--- src/rtl/time_entry.sv ---
// Keypad time-entry front end: collects M:SS digits, validates the entry and
// issues the load/start handshake to the countdown chain, then locks until zero or abort.
module time_entry (
  input  logic       clock,
  input  logic       clearn,
  input  logic       key_valid,
  input  logic [3:0] key_code,
  input  logic       timer_zero,
  output logic [3:0] min_ones,
  output logic [3:0] sec_tens,
  output logic [3:0] sec_ones,
  output logic       loadn,
  output logic       start,
  output logic       error,
  output logic       abort,
  output logic       locked,
  output logic [1:0] digit_count
);

  typedef enum logic [2:0] {
    S_IDLE   = 3'd0,
    S_ENTRY  = 3'd1,
    S_LOAD   = 3'd2,
    S_ARM    = 3'd3,
    S_LOCKED = 3'd4
  } state_t;

  state_t     state_q;
  logic [3:0] min_ones_q;
  logic [3:0] sec_tens_q;
  logic [3:0] sec_ones_q;
  logic [1:0] digit_count_q;
  logic       loadn_q;
  logic       start_q;
  logic       error_q;
  logic       abort_q;
  logic       locked_q;

  logic       key_digit_s;
  logic       key_clear_s;
  logic       key_start_s;

  function automatic logic is_digit(input logic [3:0] code);
    return (code <= 4'd9);
  endfunction

  assign key_digit_s = key_valid && is_digit(key_code);
  assign key_clear_s = key_valid && (key_code == 4'd10);
  assign key_start_s = key_valid && (key_code == 4'd11);

  // Entry/countdown FSM; every output is a register so the counters see clean levels.
  always_ff @(posedge clock or negedge clearn) begin
    if (!clearn) begin
      state_q       <= S_IDLE;
      min_ones_q    <= 4'd0;
      sec_tens_q    <= 4'd0;
      sec_ones_q    <= 4'd0;
      digit_count_q <= 2'd0;
      loadn_q       <= 1'b1;
      start_q       <= 1'b0;
      error_q       <= 1'b0;
      abort_q       <= 1'b0;
      locked_q      <= 1'b0;
    end else begin
      loadn_q <= 1'b1;
      start_q <= 1'b0;
      error_q <= 1'b0;
      abort_q <= 1'b0;
      case (state_q)
        S_IDLE, S_ENTRY: begin
          if (key_digit_s) begin
            if (digit_count_q != 2'd3) begin
              min_ones_q    <= sec_tens_q;
              sec_tens_q    <= sec_ones_q;
              sec_ones_q    <= key_code;
              digit_count_q <= digit_count_q + 2'd1;
              state_q       <= S_ENTRY;
            end else begin
              state_q <= state_q;
            end
          end else if (key_clear_s) begin
            min_ones_q    <= 4'd0;
            sec_tens_q    <= 4'd0;
            sec_ones_q    <= 4'd0;
            digit_count_q <= 2'd0;
            state_q       <= S_IDLE;
          end else if (key_start_s && (state_q == S_ENTRY)) begin
            if (sec_tens_q > 4'd5) begin
              error_q <= 1'b1;
            end else begin
              loadn_q <= 1'b0;
              state_q <= S_LOAD;
            end
          end else begin
            state_q <= state_q;
          end
        end
        S_LOAD: begin
          start_q  <= 1'b1;
          locked_q <= 1'b1;
          state_q  <= S_ARM;
        end
        S_ARM: begin
          state_q <= S_LOCKED;
        end
        S_LOCKED: begin
          // CLEAR takes priority over a simultaneous zero so the user sees the abort.
          if (key_clear_s || timer_zero) begin
            abort_q       <= key_clear_s;
            min_ones_q    <= 4'd0;
            sec_tens_q    <= 4'd0;
            sec_ones_q    <= 4'd0;
            digit_count_q <= 2'd0;
            locked_q      <= 1'b0;
            state_q       <= S_IDLE;
          end else begin
            state_q <= S_LOCKED;
          end
        end
        default: begin
          min_ones_q    <= 4'd0;
          sec_tens_q    <= 4'd0;
          sec_ones_q    <= 4'd0;
          digit_count_q <= 2'd0;
          locked_q      <= 1'b0;
          state_q       <= S_IDLE;
        end
      endcase
    end
  end

  assign min_ones    = min_ones_q;
  assign sec_tens    = sec_tens_q;
  assign sec_ones    = sec_ones_q;
  assign digit_count = digit_count_q;
  assign loadn       = loadn_q;
  assign start       = start_q;
  assign error       = error_q;
  assign abort       = abort_q;
  assign locked      = locked_q;

endmodule

--- config.mk ---
export PLATFORM = ihp-sg13g2
export DESIGN_NAME = time_entry
export DESIGN_NICKNAME = d
export VERILOG_FILES = /design/src/rtl/time_entry.sv
export SDC_FILE = /design/constraint.sdc
export NUM_CORES = 1
export LEC_CHECK = 0
export BUFFER_PORTS_ARGS = -buffer_cell sg13g2_buf_2
export CORE_MARGIN = 20
export CORE_UTILIZATION = 38
export DETAILED_ROUTE_END_ITERATION = 10
export GPL_TIMING_DRIVEN = 0
export HOLD_SLACK_MARGIN = 0.06
export PLACE_DENSITY = 0.63
export SLEW_MARGIN = 10
export SYNTH_ARGS = -nofsm -noshare
export SYNTH_HDL_FRONTEND = slang
export SYNTH_SLANG_ARGS = --single-unit
--- constraint.sdc ---
create_clock -name clock -period 3.1 [get_ports clock]
set_clock_uncertainty 0.1 [all_clocks]
set_input_delay 0.62 -clock clock [delete_from_list [all_inputs] [get_ports clock]]
set_output_delay 0.62 -clock clock [all_outputs]
set_load 0.02 [all_outputs]
# Word-level counts from Yosys, hierarchy flattened
# Cells that the tools add are included.
totals:
  word_cells: 76
  input_bits: 8
  regBits: 22
  out_inout_bits: 19
op_classes:
  magnitude_cmp: 2
  n_mux: 37
  addsub: 1
  n_reduce_logical: 12
  n_bitwise: 2
  n_eq_ne: 12
op_table:
  columns: ["op", "count"]
  rows:
  - ["$pmux W4 S3", 3]
  - ["$mux W4", 8]
  - ["$mux W3", 6]
  - ["$mux W1", 13]
  - ["$pmux W3 S4", 1]
  - ["$eq A4 B4 Y1 const B", 2]
  - ["$mux W2", 4]
  - ["$ne A4 B4 Y1 const B", 2]
  - ["$eq A3 B2 Y1 const B", 2]
  - ["$ne A3 B3 Y1 const B", 2]
  - ["$pmux W2 S3", 1]
  - ["$gt A4 B3 Y1 const B", 1]
  - ["$le A4 B4 Y1 const B", 1]
  - ["$logic_and A1 B1 Y1", 4]
  - ["$ne A2 B2 Y1 const B", 2]
  - ["$reduce_and A4 Y1", 1]
  - ["$reduce_or A2 Y1", 2]
  - ["$eq A3 B1 Y1 const B", 1]
  - ["$eq A3 B3 Y1 const B", 1]
  - ["$logic_not A3 Y1", 1]
  - ["$pmux W1 S3", 1]
  - ["$reduce_and A3 Y1", 1]
  - ["$reduce_or A3 Y1", 1]
  - ["$add A2 B1 Y2 const B", 1]
  - ["other kinds (3)", 4]

# Longest topological paths before layout
# Gate-level depths: netlist of the first run.
depth:
  word_depth: 7
  ltp_mapped: 7
  ltp_nobuf: 5

# Least setup slack after synthesis of the first run
# Ideal clock, no wire load.
synth_timing:
  kind: "input -> register"
  from: "in key_code[2]"
  to: "reg sec_tens_q[1] (netlist: sec_tens[1])"
  n_path_buf: 2
  slack_ns: 1.499
  required_time_ns: 2.878
  arrival_time_ns: 1.379
  setup_ns: 0.122
  cell_stages: 7
  cell_sequence: "o21ai_1 > and3_1 > buf_4 > nand3_1 > nand2b_2 > buf_8 > mux2_1"
synth_via:
  elab_chain_len: 5
  word_cells_on_any_way: 11
  classes_between: "order compare: 1; eq/ne: 4; mux: 2; reduce/logical: 4"
synth_rtl:
  columns: ["element", "line", "source"]
  rows:
  - ["start, declared", "7", "input logic [3:0] key_code,"]
  - ["branches (longest 5 deep; another with $le A4 B4 Y1)", null, null]
  - ["end signal, assigned", "74", "sec_tens_q <= sec_ones_q;"]
  - ["end, declared", "30", "logic [3:0] sec_tens_q;"]
# Parallel ways; which one is timed is not known.
# A chain may end at the register's enable or synchronous reset.

# Worst setup path in the final report of the first run
layout_timing:
  from: "in key_code[2]"
  to: "reg min_ones_q[2] (netlist: min_ones[2])"
layout_via:
  elab_chain_len: 5
  word_cells_on_any_way: 11
  classes_between: "order compare: 1; eq/ne: 4; mux: 2; reduce/logical: 4"
layout_rtl:
  columns: ["element", "line", "source"]
  rows:
  - ["branches (longest 5 deep; another with $le A4 B4 Y1)", null, null]
  - ["end signal, assigned", "73", "min_ones_q <= sec_tens_q;"]
  - ["end, declared", "29", "logic [3:0] min_ones_q;"]
# Parallel ways; which one is timed is not known.

==> metrics.txt, run 1 <==
# Post-CTS Setup Buffers 0; Metal2 Track Usage GR 0.103; fin. max-slew vios 0; slowest stage cell, crit path mux2_1; WP data arrival 1.78 ns; pins over their fanout limit 0; grt ovf 0; period utilization 0.584; gp weighted congestion 0.486; # resized after CTS 0; Clk pin slew, worst setup/hold paths 0.04 ns; Die ar. 0.0122 sq mm; Slew HR 0.909; number of port buffers 26; H-tree levels 2; Antenna Nets Post-Route 0; final hold vios 0; DR pass1 iterations 4; Static Leakage 152 nW; cell area power density just over 300 mW/mm^2; Seq cells post-synth 22; largest cells by area after synthesis dfrbpq_1 57%, mux2_1 9.6%, and2_1 5.8%; layer with the highest usage Metal2; die width 111 microns; Clock Latency Late Sink 0.19 ns; Synth Warn # 1; I/O pins 27; XOR/XNOR share of the synthesized area 0; Synth Flop Type dfrbpq_1; unrepaired setup endpoints after global routing no; Synth-to-Final Area Change 19.2%; Fmax ~550 MHz; status completed; Wirelength per Cell between 20 and 25 microns; Num CTS Buffers 5; NumNets Final about 140; share of cells above drive strength 1 0.301; top-count cell post-synth dfrbpq_1; CTS tree done; largest net degree at the start of global routing 9; final hold slack approximately 0.22 ns; CP Launch Type input port; simple-gate area share of the yosys netlist 0.201; via count 743; CP cell instances buf_2 -> o21ai_1 -> and3_1 -> buf_4 -> nand3_1 -> nand2b_2 -> buf_8 -> buf_1 -> mux2_1; Synth area leader dfrbpq_1; final setup vio count 0; gr usage total 0.0410; Via density between 5 and 6; Place WS approximately 1.1 ns; Power Total 0.698 mW; Worst Path Required 3.07 ns; mux share of post-synthesis cell area 0.117; first-pass GRT wire length 5.43 mm; register area 0.00108 sq mm; FP Rows 17; main combinational cell family by area after synthesis simple AND/OR/NAND/NOR gates; Netlist cell types 23; clk sinks 22; PnR worst setup slack 1.29 ns; final WL 3.29 mm; DIE HEIGHT 111 microns; compound-gate portion of the synthesized area 0.0699; initial antenna violation count 0; Min-Delay Path Class flip-flop to flip-flop; post-synthesis sequential area ratio 0.570; delay-heaviest family, CP buffers and inverters; Core ar. 0.00450 sq mm; Metal4 Resource Use GR 0; minimum clock period after layout 1.81 ns; Detailed Place HPWL roughly 2.6 mm; vias in the first global route 845; CP peak stage delay 0.21 ns; Synth Cell Area 0.00189 sq mm; Post-Syn Nets roughly 110; max cap viols 0; TAP cells 0; CP Capture Type flip-flop; GR Util Metal3 0.0656; DR DRC count 0; Syn Inst Count 97; ANT cells 0; Worst VDD drop around 2.2 mV; Setup CP Type input port to flip-flop; Slew @ Worst Pin ~0.23 ns; top cell type's share of synthesized area 0.570; Hold-fix buffers, CTS 0; Avg Cell Area, Syn 19.5 sq um; # fillers 268; footprint of the multi-input gates 735 sq um; total negative slack 0 ns; Worst Path Max Fanout 8; Initial Util 0.420; CTS Root Cell buf_4; Commonest cells post-synth 22 x dfrbpq_1, 12 x and2_1, 10 x mux2_1; Iter 0 DRT Violations 33; Buffers & Inverters on Critical Path 4; Max Buffers Root-to-Sink 2
[report_power, final]
| group | total (mW) | switching (mW) | internal [mW] |
|---|---|---|---|
| clock network | 0.123 | 0.0613 | 0.0614 |
| logic | 0.125 | 0.0621 | 0.0626 |
| registers | 0.451 | 0.0194 | 0.431 |
[routing by layer]
layer   vias up  wire length [microns]
Metal5        -                      0
Metal2      317                   1800
Metal4        0                      7
Metal1      422                      -
Metal3        4                   1480
[worst paths after layout]
path                                to        start  slack [ns]  depth (start not counted)
max                        min_ones[2]  key_code[2]        1.29                          9
min in group asynchronous  sec_tens[0]       clearn        0.59                          2
max reg2reg                min_ones[2]   state_q[2]        1.53                          7
max in group asynchronous  min_ones[2]       clearn        2.01                          3
min                        min_ones[2]  min_ones[2]        0.22                          1
min reg2reg                min_ones[2]  min_ones[2]        0.22                          1
[sequential cells by signal, indices dropped and copies added, names as in the netlist]
signal / cells
abort: 1
digit_count: 2
error: 1
loadn: 1
locked: 1
min_ones: 4
sec_ones: 4
sec_tens: 4
start: 1
state_q: 3
[layout by cell type (no fill, tap or decap), types with 2 or more instances in the layout]
cell type	count
buf_2	27
and2_1	12
dfrbpq_1	22
a22oi_1	3
buf_4	6
nand3_1	3
a21oi_1	5
or2_1	4
and3_1	2
o21ai_1	3
nor2b_1	3
buf_1	6
nor2_1	8
nand2b_2	2
mux2_2	2
mux2_1	10
inv_1	8
nand2_1	2
nand2b_1	3
[per-stage QoR]
stage	cell area (sq um)	std cells	utilization
after floorplan	1890	97	-
after global placement	2130	123	0.473
after detailed placement	2170	129	0.482
after CTS	2260	136	0.501
after global routing	2260	136	0.501
final	2260	136	0.501
[cell families after synthesis]
kind of cell,Yosys count
buffers and inverters,9
muxes,12
DFF,22
AOI/OAI and AO/OA,13
and+or+nand+nor,41
[cell type report]
type / instances / area share
clock inverter: 2 / 0.00483
clock buffer: 5 / 0.0322
multi-input combinational: 66 / 0.326
timing repair buffer: 32 / 0.124
inverter: 6 / 0.0145
sequential: 22 / 0.478
buffer: 3 / 0.0209
Note: power is estimated with default switching activity, not from simulation.
==> inputs of run 2 (changes only) <==
--- a/config.mk
+++ b/config.mk
@@ -5,13 +5,14 @@
 export SDC_FILE = /design/constraint.sdc
 export NUM_CORES = 1
 export LEC_CHECK = 0
+export ABC_AREA = 1
 export BUFFER_PORTS_ARGS = -buffer_cell sg13g2_buf_2
 export CORE_MARGIN = 20
 export CORE_UTILIZATION = 38
 export DETAILED_ROUTE_END_ITERATION = 10
 export GPL_TIMING_DRIVEN = 0
 export HOLD_SLACK_MARGIN = 0.06
-export PLACE_DENSITY = 0.63
+export PLACE_DENSITY = 0.65
 export SLEW_MARGIN = 10
 export SYNTH_ARGS = -nofsm -noshare
 export SYNTH_HDL_FRONTEND = slang
==> constraint.sdc (replaced) <==
create_clock -name clock -period 1.5 [get_ports clock]
set_clock_uncertainty 0.1 [all_clocks]
set_input_delay 0.3 -clock clock [delete_from_list [all_inputs] [get_ports clock]]
set_output_delay 0.3 -clock clock [all_outputs]
set_load 0.02 [all_outputs]
==> metrics.txt, run 2 <==
final setup vio count 0 (unchanged); fin. max-slew vios 0 (unchanged); Static Leakage 167 nW (was 152 nW); Syn Inst Count 128 (was 97); footprint of the multi-input gates 815 sq um (was 735 sq um); largest cells by area after synthesis dfrbpq_1 54%, nand2_1 10%, nand2_2 8.7% (was dfrbpq_1 57%, mux2_1 9.6%, and2_1 5.8%); die width 112 microns (was 111 microns); CP Launch Type input port (unchanged); max cap viols 0 (unchanged); Wirelength per Cell 21.4 microns (was 24.2 microns); Synth-to-Final Area Change 18.6% (was 19.2%); Synth area leader dfrbpq_1 (unchanged); Worst VDD drop 6.41 mV (was 2.23 mV); number of port buffers 26 (unchanged); Num CTS Buffers 5 (unchanged); initial antenna violation count 0 (unchanged); vias in the first global route 988 (was 845); CTS tree done (unchanged); H-tree levels 2 (unchanged); Seq cells post-synth 22 (unchanged); Antenna Nets Post-Route 0 (unchanged); CTS Root Cell buf_4 (unchanged); Worst Path Max Fanout 8 (unchanged); Setup CP Type input port to flip-flop (unchanged); Max Buffers Root-to-Sink 2 (unchanged); CP Capture Type flip-flop (unchanged); Avg Cell Area, Syn 15.6 sq um (was 19.5 sq um); gr usage total 0.0443 (was 0.0410); Clock Latency Late Sink 0.19 ns (about the same); minimum clock period after layout 1.35 ns; slowest stage cell, crit path buf_2 (was mux2_1); Min-Delay Path Class flip-flop to flip-flop (unchanged); Hold-fix buffers, CTS 0 (unchanged); wire length on Metal4 23 microns (was 7 microns); top cell type's share of synthesized area 0.540 (was 0.570); register area 0.00108 sq mm (unchanged); Fmax 743 MHz; via count 915 (was 743); Commonest cells post-synth 28 x nand2_1, 22 x dfrbpq_1, 16 x nand2_2, 16 x nand3_1, 12 x nor2b_1 (was 22 x dfrbpq_1, 12 x and2_1, 10 x mux2_1); final hold vios 0 (unchanged); DR DRC count 0 (unchanged); Via density 5.45 (was 5.46); grt ovf 0 (unchanged); status completed (unchanged); I/O pins 27 (unchanged); WL Metal2 2.07 mm (was 1.80 mm); NumNets Final 176 (was 144); CP dominant cell by count nand2_2; CP peak stage delay 0.14 ns (was 0.21 ns); Clk pin slew, worst setup/hold paths 0.05 ns (was 0.04 ns); FP Rows 18 (was 17); Iter 0 DRT Violations 29 (was 33); Synth Flop Type dfrbpq_1 (unchanged); WL Metal3 1.49 mm (was 1.48 mm); DIE HEIGHT 112 microns (was 111 microns); unrepaired setup endpoints after global routing no (unchanged); TAP cells 0 (unchanged); DR pass1 iterations 4 (unchanged); clk sinks 22 (unchanged); Buffers & Inverters on Critical Path 4 (unchanged); Slew HR 0.898 (was 0.909); post-route non-filler standard cell count 168 (was 136); delay-heaviest family, CP simple AND/OR/NAND/NOR gates (was buffers and inverters); Die ar. 0.0126 sq mm (was 0.0122 sq mm); final WL 3.59 mm (was 3.29 mm); CP cell instances buf_2 -> inv_2 -> nand2_2 -> nor2_2 -> nand2_2 -> nand2_2 -> nand2_2 -> nor2_2 -> nand2_2 -> buf_8 -> buf_2 -> nand2_2 -> nand2_1 (was buf_2 -> o21ai_1 -> and3_1 -> buf_4 -> nand3_1 -> nand2b_2 -> buf_8 -> buf_1 -> mux2_1); post-synthesis sequential area ratio 0.540 (was 0.570); Netlist cell types 18 (was 23); Worst Path Required 1.47 ns (was 3.07 ns); period utilization 0.898; Synth Warn # 1 (unchanged); share of cells above drive strength 1 0.321 (was 0.301); top-count cell post-synth nand2_1 (was dfrbpq_1); cell area power density 827 mW/mm^2 (was 310 mW/mm^2); placed cells 161 (was 129); pins over their fanout limit 0 (unchanged); largest net degree at the start of global routing 9 (unchanged); Post-Syn Nets 136 (was 105); Synth Cell Area 0.00200 sq mm (was 0.00189 sq mm); Core ar. 0.00490 sq mm (was 0.00450 sq mm); ANT cells 0 (unchanged); # fillers 303 (was 268); gp weighted congestion 0.507 (was 0.486); most frequent cells in the layout 28 x nand2_1, 28 x buf_2, 22 x dfrbpq_1, 16 x nand2_2, 16 x nand3_1 (was 27 x buf_2, 22 x dfrbpq_1, 12 x and2_1, 10 x mux2_1); Initial Util 0.407 (was 0.420); final hold slack 0.190 ns (was 0.222 ns); Detailed Place HPWL 2.90 mm (was 2.63 mm); Slew @ Worst Pin 0.256 ns (was 0.229 ns); first-pass GRT wire length 5.95 mm (was 5.43 mm); WP data arrival 1.32 ns (was 1.78 ns)
==> run 2: cell count changes in the layout (fill, tap and decap cells not counted), sizes merged, moves of 4 or more <==
cell / before / now
and2: 12 / 0
inv: 8 / 12
mux2: 12 / 0
nand2: 2 / 44
nand3: 3 / 16
nor2: 8 / 12
nor2b: 3 / 12
or2: 5 / 0
==> run 2: path summary, 6_finish.rpt <==
check                      slack, ns        start     endpoint  cells past startpoint
min in group asynchronous       0.38       clearn  sec_tens[3]                      2
hold reg to reg                 0.19  min_ones[2]  min_ones[2]                      2
max in group asynchronous       0.84       clearn  min_ones[1]                      2
hold / removal                  0.19  min_ones[2]  min_ones[2]                      2
setup reg to reg                0.19   state_q[2]  min_ones[0]                      9
setup / recovery                0.15  key_code[2]  min_ones[0]                     13
==> run 2: report_power, final <==
| part | switching, mW | total (mW) | internal (mW) |
|---|---|---|---|
| registers | 0.0707 | 1.07 | 0.997 |
| logic | 0.375 | 0.633 | 0.258 |
| clock network | 0.129 | 0.256 | 0.127 |
| total | 0.575 | 1.96 | 1.38 |
==> run 2: logic make-up (layout without fill, tap and decap cells) <==
kind of cell,Yosys count,in the layout,share of synthesized area
compound gates,3,3,0.0182
simple gates,89,89,0.390
flops,22,22,0.540
buf+inv,14,54,0.0518
==> run 2: metal layers <==
metal | global-route usage | vias to the layer above | share of wire
Metal1 | - | 496 | -
Metal5 | 0 | - | 0
Metal2 | 0.113 | 411 | 0.58
Metal3 | 0.0695 | 8 | 0.42
Metal4 | 0 | 0 | 0.0064
==> run 2: stage by stage <==
step / setup TNS (ns) / util / setup slack (ns) / area [sq um] / power [mW]
after floorplan: 0 / - / 0.323 / 2000 / 1.49
after global placement: 0 / 0.456 / 0.101 / 2230 / 1.67
after detailed placement: -1.04 / 0.466 / -0.141 / 2280 / 1.72
after CTS: 0 / 0.483 / 0.0468 / 2370 / 1.97
after global routing: 0 / 0.483 / 0.0325 / 2370 / 2.07
final: 0 / 0.483 / 0.153 / 2370 / 1.96
==> run 2: worst register-to-register path, stage by stage, from the launching register on <==
cell      delay, ns
dfrbpq_1       0.21
nor2_1         0.14
nand2_2        0.12
nor2_1         0.12
nor2_2         0.09
nand2_2        0.07
buf_8          0.09
buf_2          0.15
nand2_2        0.06
nand2_1        0.05
==> run 2: repair_timing <==
action / in CTS / in global routing
resized for setup: 0 / 1
setup buffers: 0 / 0
setup endpoints to repair: 0 / 8
==> run 2: cell type report <==
cell class,count,share of cell area
sequential,22,0.455
multi-input combinational,92,0.344
timing repair buffer,33,0.122
clock buffer,5,0.0307
inverter,10,0.0238
buffer,4,0.0199
clock inverter,2,0.00460
